File: config.mk
export PLATFORM = ihp-sg13g2
export DESIGN_NAME = rc_issue_arb_flat
export DESIGN_NICKNAME = d
export VERILOG_FILES = /design/src/rtl/rc_issue_arb.sv /design/src/rtl/rc_issue_arb_if.sv /design/src/flat_wrapper.sv
export SDC_FILE = /design/constraint.sdc
export NUM_CORES = 1
export LEC_CHECK = 0
export ABC_AREA = 0
export BUFFER_PORTS_ARGS = -buffer_cell sg13g2_buf_2
export CAP_MARGIN = 20
export CORE_ASPECT_RATIO = 0.7
export CORE_UTILIZATION = 45
export DETAILED_ROUTE_END_ITERATION = 7
export PLACE_DENSITY = 0.76
export SYNTH_ARGS = -nofsm -noshare
export SYNTH_HDL_FRONTEND = slang
export SYNTH_SLANG_ARGS = --single-unit
File: constraint.sdc
create_clock -name clk -period 1.3 [get_ports clk]
set_input_delay 0.13 -clock clk [delete_from_list [all_inputs] [get_ports clk]]
set_output_delay 0.13 -clock clk [all_outputs]
set_load 0.01 [all_outputs]
File: src/rtl/rc_issue_arb.sv
// Bank issue arbiter: fixed priority (starved > linefill > writeback > load/store round-robin)
// feeding a one-entry registered issue stage that sustains one request per cycle.
package mpc_types;
    localparam logic [2:0] CACHE_OP_NONE         = 3'd0;
    localparam logic [2:0] CACHE_OP_LOAD         = 3'd1;
    localparam logic [2:0] CACHE_OP_STORE        = 3'd2;
    localparam logic [2:0] CACHE_OP_LOAD_REFILL  = 3'd3;
    localparam logic [2:0] CACHE_OP_STORE_REFILL = 3'd4;
    localparam logic [2:0] CACHE_OP_WB           = 3'd5;
endpackage

module rc_issue_arb #(
    parameter int ROB_W        = 6,
    parameter int SET_W        = 8,
    parameter int WAY_W        = 3,
    parameter int OFF_W        = 1,
    parameter int WBUF_W       = 4,
    parameter int STARVE_LIMIT = 15
) (
    input  logic           clk,
    input  logic           rst,
    rc_issue_arb_if.slave  bus
);
    import mpc_types::*;

    localparam int         NCNT  = 3;   // starvation-tracked sources: 0 = wb, 1 = ld, 2 = st
    localparam logic [3:0] LIMIT = 4'(STARVE_LIMIT);

    logic            ld_en;
    logic            sel_rf, sel_wb, sel_ld, sel_st;
    logic            gnt_rf, gnt_wb, gnt_ld, gnt_st;
    logic [NCNT-1:0] cnt_valid, cnt_grant, starved;
    logic            rr_q, rr_d;

    logic                valid_q, valid_d;
    logic [2:0]          chan_q, chan_d;
    logic [ROB_W-1:0]    rob_q, rob_d;
    logic [2:0]          op_q, op_d;
    logic [SET_W-1:0]    set_q, set_d;
    logic [WAY_W-1:0]    way_q, way_d;
    logic [OFF_W-1:0]    off_q, off_d;
    logic [WBUF_W-1:0]   wbuf_q, wbuf_d;
    logic [255:0]        data_q, data_d;

    // The output stage can take a new request when empty or draining this cycle.
    assign ld_en = !valid_q || bus.u_isu_ready;

    assign cnt_valid = {bus.st_valid, bus.ld_valid, bus.wb_valid};
    assign cnt_grant = {gnt_st, gnt_ld, gnt_wb};

    generate
        for (genvar gi = 0; gi < NCNT; gi++) begin : g_cnt
            logic [3:0] cnt_q, cnt_d;

            assign starved[gi] = cnt_valid[gi] && (cnt_q == LIMIT);

            always_comb begin
                cnt_d = cnt_q;
                if (!cnt_valid[gi] || cnt_grant[gi]) begin
                    cnt_d = 4'd0;
                end else if (cnt_q != LIMIT) begin
                    cnt_d = cnt_q + 4'd1;
                end
            end

            always_ff @(posedge clk) begin
                if (rst) begin
                    cnt_q <= 4'd0;
                end else begin
                    cnt_q <= cnt_d;
                end
            end
        end
    endgenerate

    always_comb begin
        sel_rf = 1'b0;
        sel_wb = 1'b0;
        sel_ld = 1'b0;
        sel_st = 1'b0;
        if (starved[0]) begin
            sel_wb = 1'b1;
        end else if (starved[1]) begin
            sel_ld = 1'b1;
        end else if (starved[2]) begin
            sel_st = 1'b1;
        end else if (bus.rf_valid) begin
            sel_rf = 1'b1;
        end else if (bus.wb_valid) begin
            sel_wb = 1'b1;
        end else if (bus.ld_valid && bus.st_valid) begin
            sel_ld = !rr_q;
            sel_st = rr_q;
        end else if (bus.ld_valid) begin
            sel_ld = 1'b1;
        end else if (bus.st_valid) begin
            sel_st = 1'b1;
        end
    end

    assign gnt_rf = ld_en && !rst && sel_rf;
    assign gnt_wb = ld_en && !rst && sel_wb;
    assign gnt_ld = ld_en && !rst && sel_ld;
    assign gnt_st = ld_en && !rst && sel_st;

    assign bus.rf_ready = gnt_rf;
    assign bus.wb_ready = gnt_wb;
    assign bus.ld_ready = gnt_ld;
    assign bus.st_ready = gnt_st;

    always_comb begin
        rr_d = rr_q;
        if (gnt_ld) begin
            rr_d = 1'b1;
        end else if (gnt_st) begin
            rr_d = 1'b0;
        end
    end

    // Unused issued fields are forced to zero so downstream never sees stale source data.
    always_comb begin
        valid_d = valid_q;
        chan_d  = chan_q;
        rob_d   = rob_q;
        op_d    = op_q;
        set_d   = set_q;
        way_d   = way_q;
        off_d   = off_q;
        wbuf_d  = wbuf_q;
        data_d  = data_q;
        if (ld_en) begin
            valid_d = gnt_rf || gnt_wb || gnt_ld || gnt_st;
            if (gnt_rf) begin
                chan_d = bus.rf_channel_1hot_id;
                rob_d  = bus.rf_rob_id;
                op_d   = bus.rf_is_store ? CACHE_OP_STORE_REFILL : CACHE_OP_LOAD_REFILL;
                set_d  = bus.rf_set;
                way_d  = bus.rf_way;
                off_d  = bus.rf_offset;
                wbuf_d = bus.rf_is_store ? bus.rf_wbuf_id : '0;
                data_d = bus.rf_refill_data;
            end else if (gnt_wb) begin
                chan_d = bus.wb_channel_1hot_id;
                rob_d  = bus.wb_rob_id;
                op_d   = CACHE_OP_WB;
                set_d  = bus.wb_set;
                way_d  = bus.wb_way;
                off_d  = bus.wb_offset;
                wbuf_d = '0;
                data_d = '0;
            end else if (gnt_ld) begin
                chan_d = bus.ld_channel_1hot_id;
                rob_d  = bus.ld_rob_id;
                op_d   = CACHE_OP_LOAD;
                set_d  = bus.ld_set;
                way_d  = bus.ld_way;
                off_d  = bus.ld_offset;
                wbuf_d = '0;
                data_d = '0;
            end else if (gnt_st) begin
                chan_d = bus.st_channel_1hot_id;
                rob_d  = bus.st_rob_id;
                op_d   = CACHE_OP_STORE;
                set_d  = bus.st_set;
                way_d  = bus.st_way;
                off_d  = bus.st_offset;
                wbuf_d = bus.st_wbuf_id;
                data_d = '0;
            end
        end
    end

    always_ff @(posedge clk) begin
        if (rst) begin
            rr_q    <= 1'b0;
            valid_q <= 1'b0;
            chan_q  <= '0;
            rob_q   <= '0;
            op_q    <= '0;
            set_q   <= '0;
            way_q   <= '0;
            off_q   <= '0;
            wbuf_q  <= '0;
            data_q  <= '0;
        end else begin
            rr_q    <= rr_d;
            valid_q <= valid_d;
            chan_q  <= chan_d;
            rob_q   <= rob_d;
            op_q    <= op_d;
            set_q   <= set_d;
            way_q   <= way_d;
            off_q   <= off_d;
            wbuf_q  <= wbuf_d;
            data_q  <= data_d;
        end
    end

    assign bus.u_isu_valid           = valid_q;
    assign bus.u_isu_channel_1hot_id = chan_q;
    assign bus.u_isu_rob_id          = rob_q;
    assign bus.u_isu_op              = op_q;
    assign bus.u_isu_set             = set_q;
    assign bus.u_isu_way             = way_q;
    assign bus.u_isu_offset          = off_q;
    assign bus.u_isu_wbuf_id         = wbuf_q;
    assign bus.u_isu_refill_data     = data_q;
endmodule

File: src/rtl/rc_issue_arb_if.sv
// Issue-arbiter bus: four request sources (linefill, writeback, load, store) in front of one issue port.
// master = request sources plus issue consumer; slave = the arbiter.
interface rc_issue_arb_if #(
    parameter int ROB_W  = 6,
    parameter int SET_W  = 8,
    parameter int WAY_W  = 3,
    parameter int OFF_W  = 1,
    parameter int WBUF_W = 4
);
    logic                rf_valid;
    logic                rf_ready;
    logic [2:0]          rf_channel_1hot_id;
    logic [ROB_W-1:0]    rf_rob_id;
    logic [SET_W-1:0]    rf_set;
    logic [WAY_W-1:0]    rf_way;
    logic [OFF_W-1:0]    rf_offset;
    logic                rf_is_store;
    logic [WBUF_W-1:0]   rf_wbuf_id;
    logic [255:0]        rf_refill_data;

    logic                wb_valid;
    logic                wb_ready;
    logic [2:0]          wb_channel_1hot_id;
    logic [ROB_W-1:0]    wb_rob_id;
    logic [SET_W-1:0]    wb_set;
    logic [WAY_W-1:0]    wb_way;
    logic [OFF_W-1:0]    wb_offset;

    logic                ld_valid;
    logic                ld_ready;
    logic [2:0]          ld_channel_1hot_id;
    logic [ROB_W-1:0]    ld_rob_id;
    logic [SET_W-1:0]    ld_set;
    logic [WAY_W-1:0]    ld_way;
    logic [OFF_W-1:0]    ld_offset;

    logic                st_valid;
    logic                st_ready;
    logic [2:0]          st_channel_1hot_id;
    logic [ROB_W-1:0]    st_rob_id;
    logic [SET_W-1:0]    st_set;
    logic [WAY_W-1:0]    st_way;
    logic [OFF_W-1:0]    st_offset;
    logic [WBUF_W-1:0]   st_wbuf_id;

    logic                u_isu_valid;
    logic                u_isu_ready;
    logic [2:0]          u_isu_channel_1hot_id;
    logic [ROB_W-1:0]    u_isu_rob_id;
    logic [2:0]          u_isu_op;
    logic [SET_W-1:0]    u_isu_set;
    logic [WAY_W-1:0]    u_isu_way;
    logic [OFF_W-1:0]    u_isu_offset;
    logic [WBUF_W-1:0]   u_isu_wbuf_id;
    logic [255:0]        u_isu_refill_data;

    modport master (
        output rf_valid, rf_channel_1hot_id, rf_rob_id, rf_set, rf_way, rf_offset,
               rf_is_store, rf_wbuf_id, rf_refill_data,
        output wb_valid, wb_channel_1hot_id, wb_rob_id, wb_set, wb_way, wb_offset,
        output ld_valid, ld_channel_1hot_id, ld_rob_id, ld_set, ld_way, ld_offset,
        output st_valid, st_channel_1hot_id, st_rob_id, st_set, st_way, st_offset, st_wbuf_id,
        output u_isu_ready,
        input  rf_ready, wb_ready, ld_ready, st_ready,
        input  u_isu_valid, u_isu_channel_1hot_id, u_isu_rob_id, u_isu_op, u_isu_set,
               u_isu_way, u_isu_offset, u_isu_wbuf_id, u_isu_refill_data
    );

    modport slave (
        input  rf_valid, rf_channel_1hot_id, rf_rob_id, rf_set, rf_way, rf_offset,
               rf_is_store, rf_wbuf_id, rf_refill_data,
        input  wb_valid, wb_channel_1hot_id, wb_rob_id, wb_set, wb_way, wb_offset,
        input  ld_valid, ld_channel_1hot_id, ld_rob_id, ld_set, ld_way, ld_offset,
        input  st_valid, st_channel_1hot_id, st_rob_id, st_set, st_way, st_offset, st_wbuf_id,
        input  u_isu_ready,
        output rf_ready, wb_ready, ld_ready, st_ready,
        output u_isu_valid, u_isu_channel_1hot_id, u_isu_rob_id, u_isu_op, u_isu_set,
               u_isu_way, u_isu_offset, u_isu_wbuf_id, u_isu_refill_data
    );
endinterface

File: src/flat_wrapper.sv
// flat-port wrapper written by rule: the top's interface ports become plain ports
module rc_issue_arb_flat import mpc_types::*;
#(
    parameter int ROB_W        = 6,
    parameter int SET_W        = 8,
    parameter int WAY_W        = 3,
    parameter int OFF_W        = 1,
    parameter int WBUF_W       = 4,
    parameter int STARVE_LIMIT = 15
)
  (clk, rst, bus_rf_valid, bus_rf_channel_1hot_id, bus_rf_rob_id, bus_rf_set, bus_rf_way, bus_rf_offset, bus_rf_is_store, bus_rf_wbuf_id, bus_rf_refill_data, bus_wb_valid, bus_wb_channel_1hot_id, bus_wb_rob_id, bus_wb_set, bus_wb_way, bus_wb_offset, bus_ld_valid, bus_ld_channel_1hot_id, bus_ld_rob_id, bus_ld_set, bus_ld_way, bus_ld_offset, bus_st_valid, bus_st_channel_1hot_id, bus_st_rob_id, bus_st_set, bus_st_way, bus_st_offset, bus_st_wbuf_id, bus_u_isu_ready, bus_rf_ready, bus_wb_ready, bus_ld_ready, bus_st_ready, bus_u_isu_valid, bus_u_isu_channel_1hot_id, bus_u_isu_rob_id, bus_u_isu_op, bus_u_isu_set, bus_u_isu_way, bus_u_isu_offset, bus_u_isu_wbuf_id, bus_u_isu_refill_data);
  rc_issue_arb_if #(.ROB_W(ROB_W), .SET_W(SET_W), .WAY_W(WAY_W), .OFF_W(OFF_W), .WBUF_W(WBUF_W)) bus_i ();
  input  logic clk;
  input  logic rst;
  input wire logic [$bits(bus_i.rf_valid)-1:0] bus_rf_valid;
  input wire logic [$bits(bus_i.rf_channel_1hot_id)-1:0] bus_rf_channel_1hot_id;
  input wire logic [$bits(bus_i.rf_rob_id)-1:0] bus_rf_rob_id;
  input wire logic [$bits(bus_i.rf_set)-1:0] bus_rf_set;
  input wire logic [$bits(bus_i.rf_way)-1:0] bus_rf_way;
  input wire logic [$bits(bus_i.rf_offset)-1:0] bus_rf_offset;
  input wire logic [$bits(bus_i.rf_is_store)-1:0] bus_rf_is_store;
  input wire logic [$bits(bus_i.rf_wbuf_id)-1:0] bus_rf_wbuf_id;
  input wire logic [$bits(bus_i.rf_refill_data)-1:0] bus_rf_refill_data;
  input wire logic [$bits(bus_i.wb_valid)-1:0] bus_wb_valid;
  input wire logic [$bits(bus_i.wb_channel_1hot_id)-1:0] bus_wb_channel_1hot_id;
  input wire logic [$bits(bus_i.wb_rob_id)-1:0] bus_wb_rob_id;
  input wire logic [$bits(bus_i.wb_set)-1:0] bus_wb_set;
  input wire logic [$bits(bus_i.wb_way)-1:0] bus_wb_way;
  input wire logic [$bits(bus_i.wb_offset)-1:0] bus_wb_offset;
  input wire logic [$bits(bus_i.ld_valid)-1:0] bus_ld_valid;
  input wire logic [$bits(bus_i.ld_channel_1hot_id)-1:0] bus_ld_channel_1hot_id;
  input wire logic [$bits(bus_i.ld_rob_id)-1:0] bus_ld_rob_id;
  input wire logic [$bits(bus_i.ld_set)-1:0] bus_ld_set;
  input wire logic [$bits(bus_i.ld_way)-1:0] bus_ld_way;
  input wire logic [$bits(bus_i.ld_offset)-1:0] bus_ld_offset;
  input wire logic [$bits(bus_i.st_valid)-1:0] bus_st_valid;
  input wire logic [$bits(bus_i.st_channel_1hot_id)-1:0] bus_st_channel_1hot_id;
  input wire logic [$bits(bus_i.st_rob_id)-1:0] bus_st_rob_id;
  input wire logic [$bits(bus_i.st_set)-1:0] bus_st_set;
  input wire logic [$bits(bus_i.st_way)-1:0] bus_st_way;
  input wire logic [$bits(bus_i.st_offset)-1:0] bus_st_offset;
  input wire logic [$bits(bus_i.st_wbuf_id)-1:0] bus_st_wbuf_id;
  input wire logic [$bits(bus_i.u_isu_ready)-1:0] bus_u_isu_ready;
  output wire logic [$bits(bus_i.rf_ready)-1:0] bus_rf_ready;
  output wire logic [$bits(bus_i.wb_ready)-1:0] bus_wb_ready;
  output wire logic [$bits(bus_i.ld_ready)-1:0] bus_ld_ready;
  output wire logic [$bits(bus_i.st_ready)-1:0] bus_st_ready;
  output wire logic [$bits(bus_i.u_isu_valid)-1:0] bus_u_isu_valid;
  output wire logic [$bits(bus_i.u_isu_channel_1hot_id)-1:0] bus_u_isu_channel_1hot_id;
  output wire logic [$bits(bus_i.u_isu_rob_id)-1:0] bus_u_isu_rob_id;
  output wire logic [$bits(bus_i.u_isu_op)-1:0] bus_u_isu_op;
  output wire logic [$bits(bus_i.u_isu_set)-1:0] bus_u_isu_set;
  output wire logic [$bits(bus_i.u_isu_way)-1:0] bus_u_isu_way;
  output wire logic [$bits(bus_i.u_isu_offset)-1:0] bus_u_isu_offset;
  output wire logic [$bits(bus_i.u_isu_wbuf_id)-1:0] bus_u_isu_wbuf_id;
  output wire logic [$bits(bus_i.u_isu_refill_data)-1:0] bus_u_isu_refill_data;
  assign bus_i.rf_valid = bus_rf_valid;
  assign bus_i.rf_channel_1hot_id = bus_rf_channel_1hot_id;
  assign bus_i.rf_rob_id = bus_rf_rob_id;
  assign bus_i.rf_set = bus_rf_set;
  assign bus_i.rf_way = bus_rf_way;
  assign bus_i.rf_offset = bus_rf_offset;
  assign bus_i.rf_is_store = bus_rf_is_store;
  assign bus_i.rf_wbuf_id = bus_rf_wbuf_id;
  assign bus_i.rf_refill_data = bus_rf_refill_data;
  assign bus_i.wb_valid = bus_wb_valid;
  assign bus_i.wb_channel_1hot_id = bus_wb_channel_1hot_id;
  assign bus_i.wb_rob_id = bus_wb_rob_id;
  assign bus_i.wb_set = bus_wb_set;
  assign bus_i.wb_way = bus_wb_way;
  assign bus_i.wb_offset = bus_wb_offset;
  assign bus_i.ld_valid = bus_ld_valid;
  assign bus_i.ld_channel_1hot_id = bus_ld_channel_1hot_id;
  assign bus_i.ld_rob_id = bus_ld_rob_id;
  assign bus_i.ld_set = bus_ld_set;
  assign bus_i.ld_way = bus_ld_way;
  assign bus_i.ld_offset = bus_ld_offset;
  assign bus_i.st_valid = bus_st_valid;
  assign bus_i.st_channel_1hot_id = bus_st_channel_1hot_id;
  assign bus_i.st_rob_id = bus_st_rob_id;
  assign bus_i.st_set = bus_st_set;
  assign bus_i.st_way = bus_st_way;
  assign bus_i.st_offset = bus_st_offset;
  assign bus_i.st_wbuf_id = bus_st_wbuf_id;
  assign bus_i.u_isu_ready = bus_u_isu_ready;
  assign bus_rf_ready = bus_i.rf_ready;
  assign bus_wb_ready = bus_i.wb_ready;
  assign bus_ld_ready = bus_i.ld_ready;
  assign bus_st_ready = bus_i.st_ready;
  assign bus_u_isu_valid = bus_i.u_isu_valid;
  assign bus_u_isu_channel_1hot_id = bus_i.u_isu_channel_1hot_id;
  assign bus_u_isu_rob_id = bus_i.u_isu_rob_id;
  assign bus_u_isu_op = bus_i.u_isu_op;
  assign bus_u_isu_set = bus_i.u_isu_set;
  assign bus_u_isu_way = bus_i.u_isu_way;
  assign bus_u_isu_offset = bus_i.u_isu_offset;
  assign bus_u_isu_wbuf_id = bus_i.u_isu_wbuf_id;
  assign bus_u_isu_refill_data = bus_i.u_isu_refill_data;
  rc_issue_arb #(.ROB_W(ROB_W), .SET_W(SET_W), .WAY_W(WAY_W), .OFF_W(OFF_W), .WBUF_W(WBUF_W), .STARVE_LIMIT(STARVE_LIMIT)) u_core (.clk(clk), .rst(rst), .bus(bus_i));
endmodule
# == Yosys cells after proc, flatten, opt, wreduce, memory -nomap -nowiden ==
# Index checks and enable logic that the tools add are counted.
# op_classes
add_sub_neg,3
n_eq_ne,6
muxes,60
n_reduce_logical,28
# ops
cell,count
$mux 256,4
$mux 3,13
$mux 8,4
$mux 1,30
$mux 6,4
$mux 4,5
$add 4x1->4 const B,3
$eq 4x4->1 const B,3
$ne 4x4->1 const B,3
$logic_and 1x1->1,9
$logic_or 1x1->1,7
$logic_not 1->1,6
$reduce_or 2->1,3
$reduce_bool 4->1,1
$reduce_and 2->1,1
$reduce_bool 2->1,1
# totals
register_bits,298
in_bits,356
out_inout_bits,289
word_cells,110

# == Longest topological paths before layout ==
# Gate-level depths: netlist of the first run.
# depth
ltp_word,13
ltp_mapped,12
mapped_depth_nobuf,7

# == Worst setup path before layout of the first run ==
# No wires, ideal clock.
# synth_path
path_type,register to register
startpoint,register u_core.g_cnt[0].cnt_q[2]
endpoint,register u_core.chan_q[0] (netlist: u_core.bus.u_isu_channel_1hot_id[0])
arrival_ns,1.338
required_ns,1.178
path_slack_ns,-0.160
stages_incl_launch_ff,13
path_buffers,6
path_cell_list,dfrbpq_1 buf_8 and4_1 a221oi_1 buf_4 o21ai_1 buf_8 and2_1 buf_8 and2_1 buf_8 buf_16 mux2_1
# synth_via
elab_chain_len,7
elab_cells_between_ends,15
cone_classes,eq/ne (1); mux (7); reduce/logical (7)
# synth_rtl
item,line,source
"start, declared",rc_issue_arb.sv:53,"logic [3:0] cnt_q, cnt_d;"
"start signal, assigned",rc_issue_arb.sv:70,cnt_q <= cnt_d;
$eq 4x4->1 *,rc_issue_arb.sv:55,assign starved[gi] = cnt_valid[gi] && (cnt_q == LIMIT);
$logic_and 1x1->1 *,rc_issue_arb.sv:55,
$mux 1,rc_issue_arb.sv:81,if (starved[0]) begin
$logic_and 1x1->1,rc_issue_arb.sv:103,assign gnt_ld = ld_en && !rst && sel_ld;
$mux 3,rc_issue_arb.sv:151,end else if (gnt_ld) begin
$mux 3,rc_issue_arb.sv:142,end else if (gnt_wb) begin
$mux 3,rc_issue_arb.sv:133,if (gnt_rf) begin
"end signal, assigned",rc_issue_arb.sv:188,chan_q <= chan_d;
"end, declared",rc_issue_arb.sv:36,"logic [2:0] chan_q, chan_d;"
# Mark *: on every way between the ends. The rest lies on a longest branch, timed or not.
# A chain may end at the register's enable or synchronous reset.

# == Worst setup path after layout of the first run ==
# layout_path
startpoint,register u_core.g_cnt[0].cnt_q[2]
endpoint,register u_core.data_q[97] (netlist: u_core.bus.u_isu_refill_data[97])
# layout_via
elab_chain_len,7
elab_cells_between_ends,15
cone_classes,eq/ne (1); mux (7); reduce/logical (7)
# layout_rtl
item,line,source
$eq 4x4->1 *,rc_issue_arb.sv:55,
$logic_and 1x1->1 *,rc_issue_arb.sv:55,
$mux 1,rc_issue_arb.sv:81,
$logic_and 1x1->1,rc_issue_arb.sv:103,
$mux 256,rc_issue_arb.sv:151,
$mux 256,rc_issue_arb.sv:142,
$mux 256,rc_issue_arb.sv:133,
"end signal, assigned",rc_issue_arb.sv:195,data_q <= data_d;
"end, declared",rc_issue_arb.sv:43,"logic [255:0] data_q, data_d;"
# Marked as above.

==> metrics list, run 1 <==
- TritonCTS built the clock tree.
* Post-synthesis sequential area ratio: 56.9%
- The initial antenna violation count came to 0.
- Non-filler instance count after layout: 2709
* Number of DRC violations after detailed-routing iteration 0: 1302
- Once the floorplan was initialized, standard cells occupied 45.8% of the core.
- Total Power: 25.2 mW
* Via count: 16100
* Most Frequent Cell on Critical Path: sg13g2_buf_16
- Hold is met by 38.4 ps.
- Crit end category: flop
* Slew HR: 90.4%
* H-tree depth reported by CTS: 3
* Hold/Removal Path Class: input port to flop
- Max-cap viol count: 0
- Compound-Gate Fraction of Synth Area: 12.7%
- Data required, critical path: 1420 ps
- Startpoint types: flop
- Minimum clock period after layout: 1580 ps
* Final worst setup slack: -276 ps
* Post-synthesis share of cell area spent on xor and xnor gates: 0.0566%
* DRC errors left: 0
* Setup repair after global routing missed its margin: true
- Dominant combinational cell family by area after synthesis: simple AND/OR/NAND/NOR gates
- Final estimated routing congestion in global placement: 0.629
- Across the VDD grid, the largest voltage drop is 19.2 mV.
- Yosys reg bits: 298
- TritonCTS sink count: 298
- Clock-pin slew was measured on the worst setup and hold paths at 30 ps.
* Area contributors post-synth: sg13g2_dfrbpq_1 57%, sg13g2_a21oi_1 9.9%, sg13g2_nand3_1 9.4%, sg13g2_nand2_1 7.4%, sg13g2_buf_8 3.4%
* Global-route usage over all layers: 13.6%
- Full die area: 75200 um2
* Ant diodes: 0
- Setup violations remaining at the end of the flow were counted as 298.
- Number of cell rows: 52
- A synthesized cell averages 17.4 um2.
- DIE WIDTH: 320 um
- Worst setup path category: flop to flop
- CTS placed an instance of sg13g2_buf_16 at the clock tree root.
- During I/O placement, the number of pins put on the boundary was 645.
* Leak pwr: 1290 nW
* Residual overflow from global routing: 0
- Y dimension of the die: 235 um
* Number of iterations in the first detailed-routing pass: 5
- The max-fanout violation count is 0.
* Cell family with the largest share of critical-path delay: simple AND/OR/NAND/NOR gates
- Of the cells placed in the final design, the portion with a size suffix greater than 1 is 41.4%.
- Routed Wire Length: 90.5 mm
- List of cells traversed by the critical path: and4_1 -> buf_2 -> a221oi_1 -> o21ai_1 -> and2_2 -> buf_8 -> buf_16 -> buf_16 -> buf_16 -> nand3_1 -> a21oi_1
- Clock latency on the worst-skew pair: 260 ps
- Leading cell type in the layout, fill and taps excluded: sg13g2_buf_2
- Entering global routing, the biggest net connects 9 pins.
* Number of buffers added on ports: 644
- On the critical path, the stage with the largest delay is an instance of sg13g2_dfrbpq_1.
- Number of buffers inserted during clock tree synthesis: 47
* Violations in the final reports: negative setup slack
- Worst Max-Slew Pin Slew: 242 ps
- After synthesis, the share of cell area in mux cells is 1.48%.
- Number of hold violations in the final report: 0
- Cell count after synthesis: 1474
* Distinct cell type count after synthesis: 27
- Buffer levels on the longest clock path: 3
- After detailed placement, the design holds a cell count of 2565.
- Biggest fanout along the worst timing path: 7
- The largest total area in the synthesized netlist belongs to sg13g2_dfrbpq_1.
- Using the TritonRoute via totals, the vias-per-cell ratio works out to 5.93.
- Area Overhead vs Synth: 68.9%
- Number of global-route vias before repair: 15500
- Worst Skew: 8.51 ps
- The first global-routing pass estimated 118 mm of wire.
* Number of buffers and inverters on the critical path: 5
- Maximum clock rate: 635 MHz
- The cell area that synthesis handed to floorplanning was 25700 um2.
- The flow ran to the end, but the final reports show violations.
- Fraction of synthesized cell area taken by the top area cell type: 56.9%
- Wire per inst: 33.4 um
- Worst reg-to-reg setup slack: -280 ps
* Final Slew Violations: 0
- Count of warnings emitted by yosys: 1
* Final net count: 3064
- Routed Antenna Nets: 0
- Simple-gate share of the synthesized area: 20.4%
- After legalization and detailed placement, the total HPWL measured 63.9 mm.
* Arrival time of the worst setup path: 1700 ps
- Core region area: 56000 um2
- Post-route setup TNS: -45750 ps
- Dividing total power by cell area gives a power density of 581 nW/um2.
- Across the placement rows, the number of tap cells is 0.
- Delay of the slowest critical-path stage: 190 ps
* Share of the cycle needed by the critical path after routing: 121%
- Most frequent cells in the layout: 679 x sg13g2_buf_2, 298 x sg13g2_tiehi, 295 x sg13g2_dfrbpq_1
==> area by class of cell <==
| cell class | count | area, um2 |
|---|---|---|
| Timing Repair Buffer | 1036 | 14400 |
| Fill cell | 1971 | 12700 |
| Multi-Input combinational cell | 992 | 9680 |
| Clock buffer | 50 | 2270 |
| Tie cell | 298 | 2160 |
| Inverter | 35 | 220 |
| Sequential cell | 298 | 14600 |
==> per-layer routing <==
metal   track usage [%]  wire [um]  up-vias
Metal5                0        289        -
Metal4            0.647       5240       31
Metal3             21.8      37800      784
Metal2             33.0      47100     7750
Metal1                -          -     7503
==> worst register-to-register path, delay by kind of cell (launching register included) <==
kind | cells | stage delay [ps]
flops | 1 | 190
buf+inv | 5 | 430
compound gates | 3 | 310
simple gates | 3 | 510
==> logic make-up (layout without fill, tap and decap cells) <==
family	after synthesis	in the layout
and+or+nand+nor	631	631
AOI/OAI and AO/OA	339	339
DFF	298	298
buffers and inverters	183	1121
muxes	21	21
other	1	298
xor gates and xnor gates	1	1
==> report_power, final <==
group          internal (mW)  switching [mW]  total [mW]
clock network           5.60            2.89        8.49
logic                   1.96            1.55        3.51
registers               13.0           0.183        13.2
total                   20.6            4.63        25.2
==> registers in the layout, summed over array words and instances (netlist names) <==
register and cells:
u_core.bus.u_isu_refill_data 256, u_core.rr_q 1, u_core.bus.u_isu_valid 1, u_core.g_cnt.cnt_q 12, u_core.bus.u_isu_rob_id 6, u_core.bus.u_isu_set 8, u_core.bus.u_isu_op 3, u_core.bus.u_isu_wbuf_id 4
u_core.bus.u_isu_offset 1, u_core.bus.u_isu_channel_1hot_id 3, u_core.bus.u_isu_way 3
==> worst paths after layout <==
check,from,endpoint,depth (start not counted)
worst max-delay path,u_core.g_cnt[0].cnt_q[2]$_SDFFE_PP0P_,u_core.bus.u_isu_refill_data[97]$_SDFFE_PP0P_,11
worst min-delay path,bus_rf_refill_data[48],u_core.bus.u_isu_refill_data[48]$_SDFFE_PP0P_,3
worst max register to register,u_core.g_cnt[0].cnt_q[2]$_SDFFE_PP0P_,u_core.bus.u_isu_refill_data[97]$_SDFFE_PP0P_,11
worst min register to register,u_core.bus.u_isu_refill_data[179]$_SDFFE_PP0P_,u_core.bus.u_isu_refill_data[179]$_SDFFE_PP0P_,2
==> metrics by stage <==
stage               cell area (um2)  util (%)  setup slack, ps
global route                  43300      77.3             -363
floorplan                     27800         -             -135
global placement              35200      62.9             -201
CTS                           40800      72.9             -189
finish                        43300      77.3             -276
detailed placement            35300      62.9             -393
==> synthesized netlist by cell type, drive strengths merged <==
cell and n:
and4 3, or2 3, nand3 265, a22oi 23
a221oi 25, mux2 21, dfrbpq 298, o21ai 10
buf 148, and3 6, nor2b 23, nor3 5
nand2b 5, nor2 28, nand2 263, tiehi 1
inv 35, a21o 1, and2 27, nand3b 3
a21oi 280, xnor2 1
==> timing repair <==
item / 4_1_cts / 5_1_grt
resized for setup: 296 / 253
hold buffers: 16 / 3
setup buffers: 46 / 42
endpoints found under the hold margin: 16 / 3
endpoints found under the setup margin: 293 / 302
pin swaps: 310 / 289
Note: power is estimated with default switching activity, not from simulation.
==> inputs of run 2 (changes only) <==
--- a/config.mk
+++ b/config.mk
@@ -15,3 +15,4 @@
 export SYNTH_ARGS = -nofsm -noshare
 export SYNTH_HDL_FRONTEND = slang
 export SYNTH_SLANG_ARGS = --single-unit
+export TNS_END_PERCENT = 1
==> run 2 against run 1 <==
  * The flow still finishes with violations (negative setup slack)
  * Largest cell class unchanged
  * Routed wire length down 14%
  * Total power is 3.5% lower
  * Count of clock-buffer cells in the layout is the same
  * Fmax grew 1.6%
  * Critical endpoint is now u_core.bus.u_isu_refill_data[142]$_SDFFE_PP0P_
  * Worst hold slack gained 2.2 ps
  * Die area is the same
  * Sequential share of layout area rose by 3.6 points
  * Via count fell by 8.8%
==> metrics list, run 2 (synthesis results as in run 1) <==
- Fill count: 2489 (+26%)
- The leakage power was 1400 nW (+8.6%).
* TritonCTS clock tree: done
- Most frequent cells in the layout: 695 x sg13g2_buf_2, 298 x sg13g2_tiehi, 295 x sg13g2_dfrbpq_1
- Number of buffers inserted during clock tree synthesis: 47 (unchanged)
- Via count: 14700 (-8.8%)
- Minimum clock period after layout: 1550 ps (-24.5 ps)
- Startpoint types: flop
- The number of I/O port buffers is 644 (unchanged).
- Delay of the slowest critical-path stage: 220 ps (+30 ps)
* Final net count: 2991 (-2.4%)
- The well tap count was 0 (unchanged).
- Finished Core Util: 69.8% (-7.5 points)
- Total power per unit cell area: 621 nW/um2 (+6.9%)
- Final worst setup slack: -251 ps (+24.5 ps)
- The peak clock frequency supported by timing was 645 MHz (+1.6%).
* DRC errors left: 0 (unchanged)
* Arrival time of the worst setup path: 1690 ps (about the same)
* List of cells traversed by the critical path: and4_2 -> buf_1 -> a221oi_1 -> o21ai_1 -> and2_2 -> buf_16 -> buf_16 -> buf_16 -> buf_8 -> nand3_1 -> a21oi_2
- Slew HR: 89.4% (-0.94 points)
- The global-route usage over all layers is 12.8% (-0.81 points).
- Non-filler instance count after layout: 2636 (-2.7%)
- Worst Skew: 9.36 ps (+0.850 ps)
- Final estimated routing congestion in global placement: 0.613 (-2.5%)
* TritonCTS sink count: 298 (unchanged)
- The remaining number of nets flagged by the antenna check after routing came to 0 (unchanged).
- Max-cap viol count: 0 (unchanged)
* Number of iterations in the first detailed-routing pass: 4 (-1)
* Critical-path top delay cell: sg13g2_and4_2
- The max-fanout violation count was 0 (unchanged).
- Worst setup slack after placement: -303 ps (+90.9 ps)
* Post-route setup TNS: -52220 ps (-6470 ps)
* Share of cells above drive strength 1: 35.8% (-5.6 points)
- Most Frequent Cell on Critical Path: sg13g2_buf_16
- The hold violation count in the final report is 0 (unchanged).
- Residual overflow from global routing: 0 (unchanged)
* Worst Max-Slew Pin Slew: 265 ps (+23.5 ps)
* Routed Wire Length: 78.0 mm (-14%)
- The required arrival time at the worst endpoint came to 1440 ps (+20 ps).
- Final Setup Violations: 290 (-2.7%)
- Wire per inst: 29.6 um (-11%)
- Biggest fanout along the worst timing path: 8 (+1)
- The checks that failed: negative setup slack.
- Vias per inst: 5.56 (-6.2%)
- Full die area: 75200 um2 (unchanged)
- On the critical path the largest part of the delay comes from simple AND/OR/NAND/NOR gates.
* Area Overhead vs Synth: 52.4%
- Buffer levels on the longest clock path: 3 (unchanged)
- Share of the cycle needed by the critical path after routing: 119% (-1.9 points)
* H-tree depth reported by CTS: 3 (unchanged)
- Number of antenna violations at the first check in global routing: 0 (unchanged)
- Largest net degree at the start of global routing: 9 (unchanged)
- Number of cell rows: 52 (unchanged)
- CTS root buf: sg13g2_buf_16
- Core region area: 56000 um2 (unchanged)
* Largest register FFs: 256 (unchanged)
* Worst-path clk slew: 30 ps (about the same)
* Clock latency on the worst-skew pair: 270 ps (about the same)
- Setup repair after global routing missed its margin: true
- The top-level I/O count was 645 (unchanged).
- Leaving out fill and tap cells, the most frequent cell in the layout is sg13g2_buf_2.
- Crit end category: flop
- Placed insts: 2545 (-0.78%)
* Outcome: complete, but fails checks
- DIE WIDTH: 320 um (unchanged)
- The first-pass GRT wire length was 111 mm (-5.5%).
- The placed wire-length estimate after detailed placement was 62.4 mm (-2.4%).
- The largest voltage drop on the vdd net was 41.2 mV (+120%).
- Initial core utilization: 45.8% (unchanged)
- The number of global-route vias before repair is 15100 (-2.9%).
- Hold/Removal Path Class: input port to flop
* Number of buffers and inverters on the critical path: 5 (unchanged)
* Number of DRC violations after detailed-routing iteration 0: 897 (-31%)
- Ant diodes: 0 (unchanged)
- The critical path is of the flop to flop type.
* Final Slew Violations: 0 (unchanged)
* Y dimension of the die: 235 um (unchanged)
[run 2: changes by cell type in the layout (fill, tap and decap cells not counted), moves of 5 or more]
cell,before,now
sg13g2_a21oi_1,201,256
sg13g2_a21oi_2,79,24
sg13g2_buf_1,129,124
sg13g2_buf_16,148,67
sg13g2_buf_2,679,695
sg13g2_buf_4,8,16
sg13g2_buf_8,103,96
sg13g2_nand2_1,176,231
sg13g2_nand2_2,87,32
[run 2: timing repair]
action,in CTS,in global routing
hold endpoints to repair,13,2
setup endpoints to repair,290,295
pin swaps,32,322
gates resized for setup,93,120
hold buffers,13,2
setup buffers,10,17
[run 2: final cells by class]
class	instances	area (um2)	share of cell area (%)
flip-flops and latches	298	14600	37.3
inverters	35	196	0.501
tie cells	298	2160	5.53
clock buffers	50	2270	5.80
repair buffers	963	10700	27.4
multi-input cells	992	9160	23.4
[run 2: stage by stage]
step | hold WS, ps | cell area (um2) | total power, mW
after detailed placement | 294 | 35000 | 15.6
after CTS | 0.0798 | 38100 | 24.1
final | 40.5 | 39100 | 24.3
after global placement | 290 | 35000 | 15.5
after floorplan | 236 | 27800 | 14.3
after global routing | 1.89 | 39100 | 24.9
[run 2: worst register-to-register path, delay by kind of cell (launching register included)]
family	cells	stage delay (ps)
flops	1	180
simple gates	3	510
buf+inv	5	410
compound gates	3	320
[run 2: path summary, 6_finish.rpt]
check / start / to / slack (ps) / cells past startpoint
worst min-delay path: bus_rf_refill_data[20] / u_core.bus.u_isu_refill_data[20]$_SDFFE_PP0P_ / 40 / 3
worst max-delay path: u_core.g_cnt[1].cnt_q[2]$_SDFFE_PP0P_ / u_core.bus.u_isu_refill_data[142]$_SDFFE_PP0P_ / -250 / 11
worst min register to register: u_core.bus.u_isu_refill_data[129]$_SDFFE_PP0P_ / u_core.bus.u_isu_refill_data[129]$_SDFFE_PP0P_ / 290 / 2
worst max register to register: u_core.g_cnt[1].cnt_q[2]$_SDFFE_PP0P_ / u_core.bus.u_isu_refill_data[142]$_SDFFE_PP0P_ / -250 / 11
[run 2: where the power goes]
part / total [mW] / switching [mW] / internal (mW)
clock network: 8.43 / 2.84 / 5.59
registers: 13.2 / 0.172 / 13.0
logic: 2.69 / 1.30 / 1.39
[run 2: routing by layer]
metal | share of wire, % | wire [um] | track usage [%]
Metal2 | 52 | 40800 | 30.8
Metal3 | 44 | 34200 | 20.6
Metal4 | 3.8 | 2980 | 0.625
Metal5 | 0.040 | 31 | 0
==> inputs of run 3 (changes only) <==
--- a/config.mk
+++ b/config.mk
@@ -9,6 +9,7 @@
 export BUFFER_PORTS_ARGS = -buffer_cell sg13g2_buf_2
 export CAP_MARGIN = 20
 export CORE_ASPECT_RATIO = 0.7
+export CORE_MARGIN = 30
 export CORE_UTILIZATION = 45
 export DETAILED_ROUTE_END_ITERATION = 7
 export PLACE_DENSITY = 0.76
==> run 3 against run 2 <==
  * The run still ends with negative setup slack unresolved
  * Worst hold slack got worse by 3.3 ps
  * Fmax increased by 1.8%
  * Combinational power increased by 12%
  * Flip-flop and latch count unchanged
  * First-iteration DRC count rose by 36%
  * Non-clock buffer count rose by 72
  * Global-route usage decreased by 0.15 points
  * Largest cell class unchanged
  * Largest power group unchanged
==> metrics list, run 3 (synthesis results as in run 1) <==
- Outcome: complete, but fails checks
- The final reports fail on negative setup slack.
- Most frequent cells in the layout: 698 x sg13g2_buf_2, 298 x sg13g2_tiehi, 296 x sg13g2_dfrbpq_1
- Leaving out fill and tap cells, the most frequent cell in the layout is sg13g2_buf_2.
- Number of global-route vias before repair: 15600 (+3.9%)
- The number of buffers and inverters on the critical path is 3 (-2).
- The power per cell area is 605 nW/um2 (-2.6%).
- The data arrival time at the worst-slack endpoint was 1670 ps (-20 ps).
- The number of flip-flops under the largest register name came to 256 (unchanged).
* TritonCTS sink count: 298 (unchanged)
- The final global-route overflow total came to 0 (unchanged).
- Number of hold violations in the final report: 0 (unchanged)
- The mean number of vias per cell was 5.76 (+3.6%).
- The number of cell rows is 52 (unchanged).
- The reported max-cap violation count came to 0 (unchanged).
- Number of max-fanout violations in the final report: 0 (unchanged)
- The final setup skew was 6.45 ps (-2.91 ps).
- Worst-path clk slew: 30 ps (about the same)
- The setup slack of the most critical reg-to-reg path is -220 ps (+30 ps).
* Slew HR: 89.4% (about the same)
* Crit end category: flop
- Data required, critical path: 1450 ps (about the same)
- Area Overhead vs Synth: 58.4%
- Worst VDD drop: 29.4 mV (-29%)
- The maximum fanout count along the critical path came to 8 (unchanged).
- Share of cells above drive strength 1: 36.0% (+0.27 points)
- Boundary pin count: 645 (unchanged)
* Finished Core Util: 72.5% (+2.7 points)
* Minimum clock period after layout: 1520 ps (-27.3 ps)
* Cell area reported after detailed placement: 35300 um2 (+0.83%)
- Routed Antenna Nets: 0 (unchanged)
- Startpoint types: flop
- The well tap count was 0 (unchanged).
- Number of DRC violations after detailed-routing iteration 0: 1224 (+36%)
* Number of iterations in the first detailed-routing pass: 5 (+1)
* Final HPWL DP: 72.6 mm (+16%)
- Reg2Reg Capture Point: u_core.bus.u_isu_set[0]$_SDFFE_PP0P_
* Largest net degree at the start of global routing: 9 (unchanged)
* Clock latency on the worst-skew pair: 270 ps (about the same)
- Wire per inst: 34.3 um (+16%)
* Critical-path top delay cell: sg13g2_a221oi_1
* Hold/Removal Path Class: input port to flop
- Among cell families on the critical path, the largest total delay comes from compound AO/OA/AOI/OAI gates.
- The post-route fraction of the period consumed by the critical path was 117% (-2.1 points).
- The logic depth of the worst register-to-register path was 9 (-2).
- The peak clock frequency supported by timing came to 656 MHz (+1.8%).
* Final estimated routing congestion in global placement: 0.656 (+7.0%)
- CTS root buf: sg13g2_buf_16
- The buffer levels on the longest clock path was 3 (unchanged).
* Ant diodes: 0 (unchanged)
* Initial core utilization: 45.8% (unchanged)
- Worst reg2reg startpoint: u_core.g_cnt[0].cnt_q[0]$_SDFFE_PP0P_
* Global-route wire length before repair: 127 mm (+14%)
* Final worst setup slack: -224 ps (+27.3 ps)
- In this run the most critical hold path is launched from bus_rf_refill_data[29].
- Fill count: 2328 (-6.5%)
- Hold path depth: 3 (unchanged)
- End of the worst hold path: u_core.bus.u_isu_refill_data[29]$_SDFFE_PP0P_
- The largest incremental delay on the critical path was 270 ps (+50 ps).
* Worst setup slack after placement: -448 ps (-145 ps)
- List of cells traversed by the critical path: and4_1 -> buf_2 -> a221oi_1 -> o21ai_1 -> buf_2 -> buf_8 -> a22oi_1 -> a221oi_1 -> mux2_1
- The slew at the pin closest to its max-slew limit was 267 ps (+1.51 ps).
- Number of antenna violations at the first check in global routing: 0 (unchanged)
* Worst Hold Margin: 37.3 ps (-3.28 ps)
- The height of the die is 260 um (+11%).
- The max-slew violation count came to 0 (unchanged).
- The number of I/O port buffers is 644 (unchanged).
- The global-route usage over all layers came to 12.6% (-0.15 points).
- Setup repair after global routing missed its margin: true
* Total Power: 24.6 mW (+1.2%)
- The worst setup path is of the flop to flop kind.
- The placeable core region came to 56000 um2 (unchanged).
- The final setup violation count was 292 (+0.69%).
* Via count: 15600 (+6.4%)
* TritonCTS clock tree: done
* H-tree depth reported by CTS: 3 (unchanged)
* Leak pwr: 1350 nW (-3.8%)
* Final net count: 3063 (+2.4%)
- The final non-filler cell area is 40600 um2 (+3.9%).
* DIE WIDTH: 345 um (+7.8%)
- Routed Wire Length: 92.9 mm (+19%)
* Number of buffers inserted during clock tree synthesis: 47 (unchanged)
- DRC errors left: 0 (unchanged)
- Full die area: 89700 um2 (+19%)
==> run 3: repair_timing <==
item	in CTS	in global routing
hold endpoints to repair	53	14
pin swaps	83	145
endpoints found under the setup margin	293	299
gates resized for setup	133	112
hold buffers	53	14
setup buffers	17	11
==> run 3: stage by stage <==
stage                     TNS (ps)  cells
after global placement      -35610   2561
after floorplan             -15210   1771
after CTS                   -37380   2683
after detailed placement    -48920   2565
after global routing        -63480   2708
final                       -40410   2708
==> run 3: final cells by class <==
cell class,count,area [um2],share of cell area [%]
sequential,298,14600,35.9
inverter,35,205,0.504
timing repair buffer,1035,12200,29.9
tie,298,2160,5.32
clock buffer,50,2270,5.58
multi-input combinational,992,9240,22.7
==> run 3: layer usage <==
layer / global-route usage [%] / wire, um
Metal3: 20.0 / 39900
Metal2: 30.2 / 46500
Metal4: 0.995 / 5810
Metal5: 0.234 / 676
==> run 3: report_power, final <==
group,switching (mW),internal [mW],total [mW]
Combinational,1.44,1.57,3.01
Sequential,0.161,13.0,13.2
Clock,2.83,5.59,8.43
Total,4.43,20.2,24.6
==> run 3: tightest hold or removal path, delay by kind of cell <==
family	cells	cell delay, ps
AO/OA/AOI/OAI	1	40
AND/OR/NAND/NOR	1	30
buffers and inverters	1	60
==> run 3: how the worst max path moves through the flow <==
| stage | slack [ps] | endpoint | cells past startpoint | start |
|---|---|---|---|---|
| floorplan | -130 | u_core.bus.u_isu_channel_1hot_id[0]$_SDFFE_PP0P_ | 12 | u_core.g_cnt[0].cnt_q[2]$_SDFFE_PP0P_ |
| global placement | -180 | u_core.bus.u_isu_set[2]$_SDFFE_PP0P_ | 9 | u_core.g_cnt[1].cnt_q[2]$_SDFFE_PP0P_ |
| detailed placement | -450 | u_core.bus.u_isu_refill_data[165]$_SDFFE_PP0P_ | 13 | u_core.g_cnt[0].cnt_q[3]$_SDFFE_PP0P_ |
| CTS | -210 | u_core.bus.u_isu_refill_data[82]$_SDFFE_PP0P_ | 12 | u_core.g_cnt[0].cnt_q[0]$_SDFFE_PP0P_ |
| global route | -300 | bus_rf_ready | 10 | u_core.g_cnt[0].cnt_q[0]$_SDFFE_PP0P_ |
| finish | -220 | u_core.bus.u_isu_set[0]$_SDFFE_PP0P_ | 9 | u_core.g_cnt[0].cnt_q[0]$_SDFFE_PP0P_ |
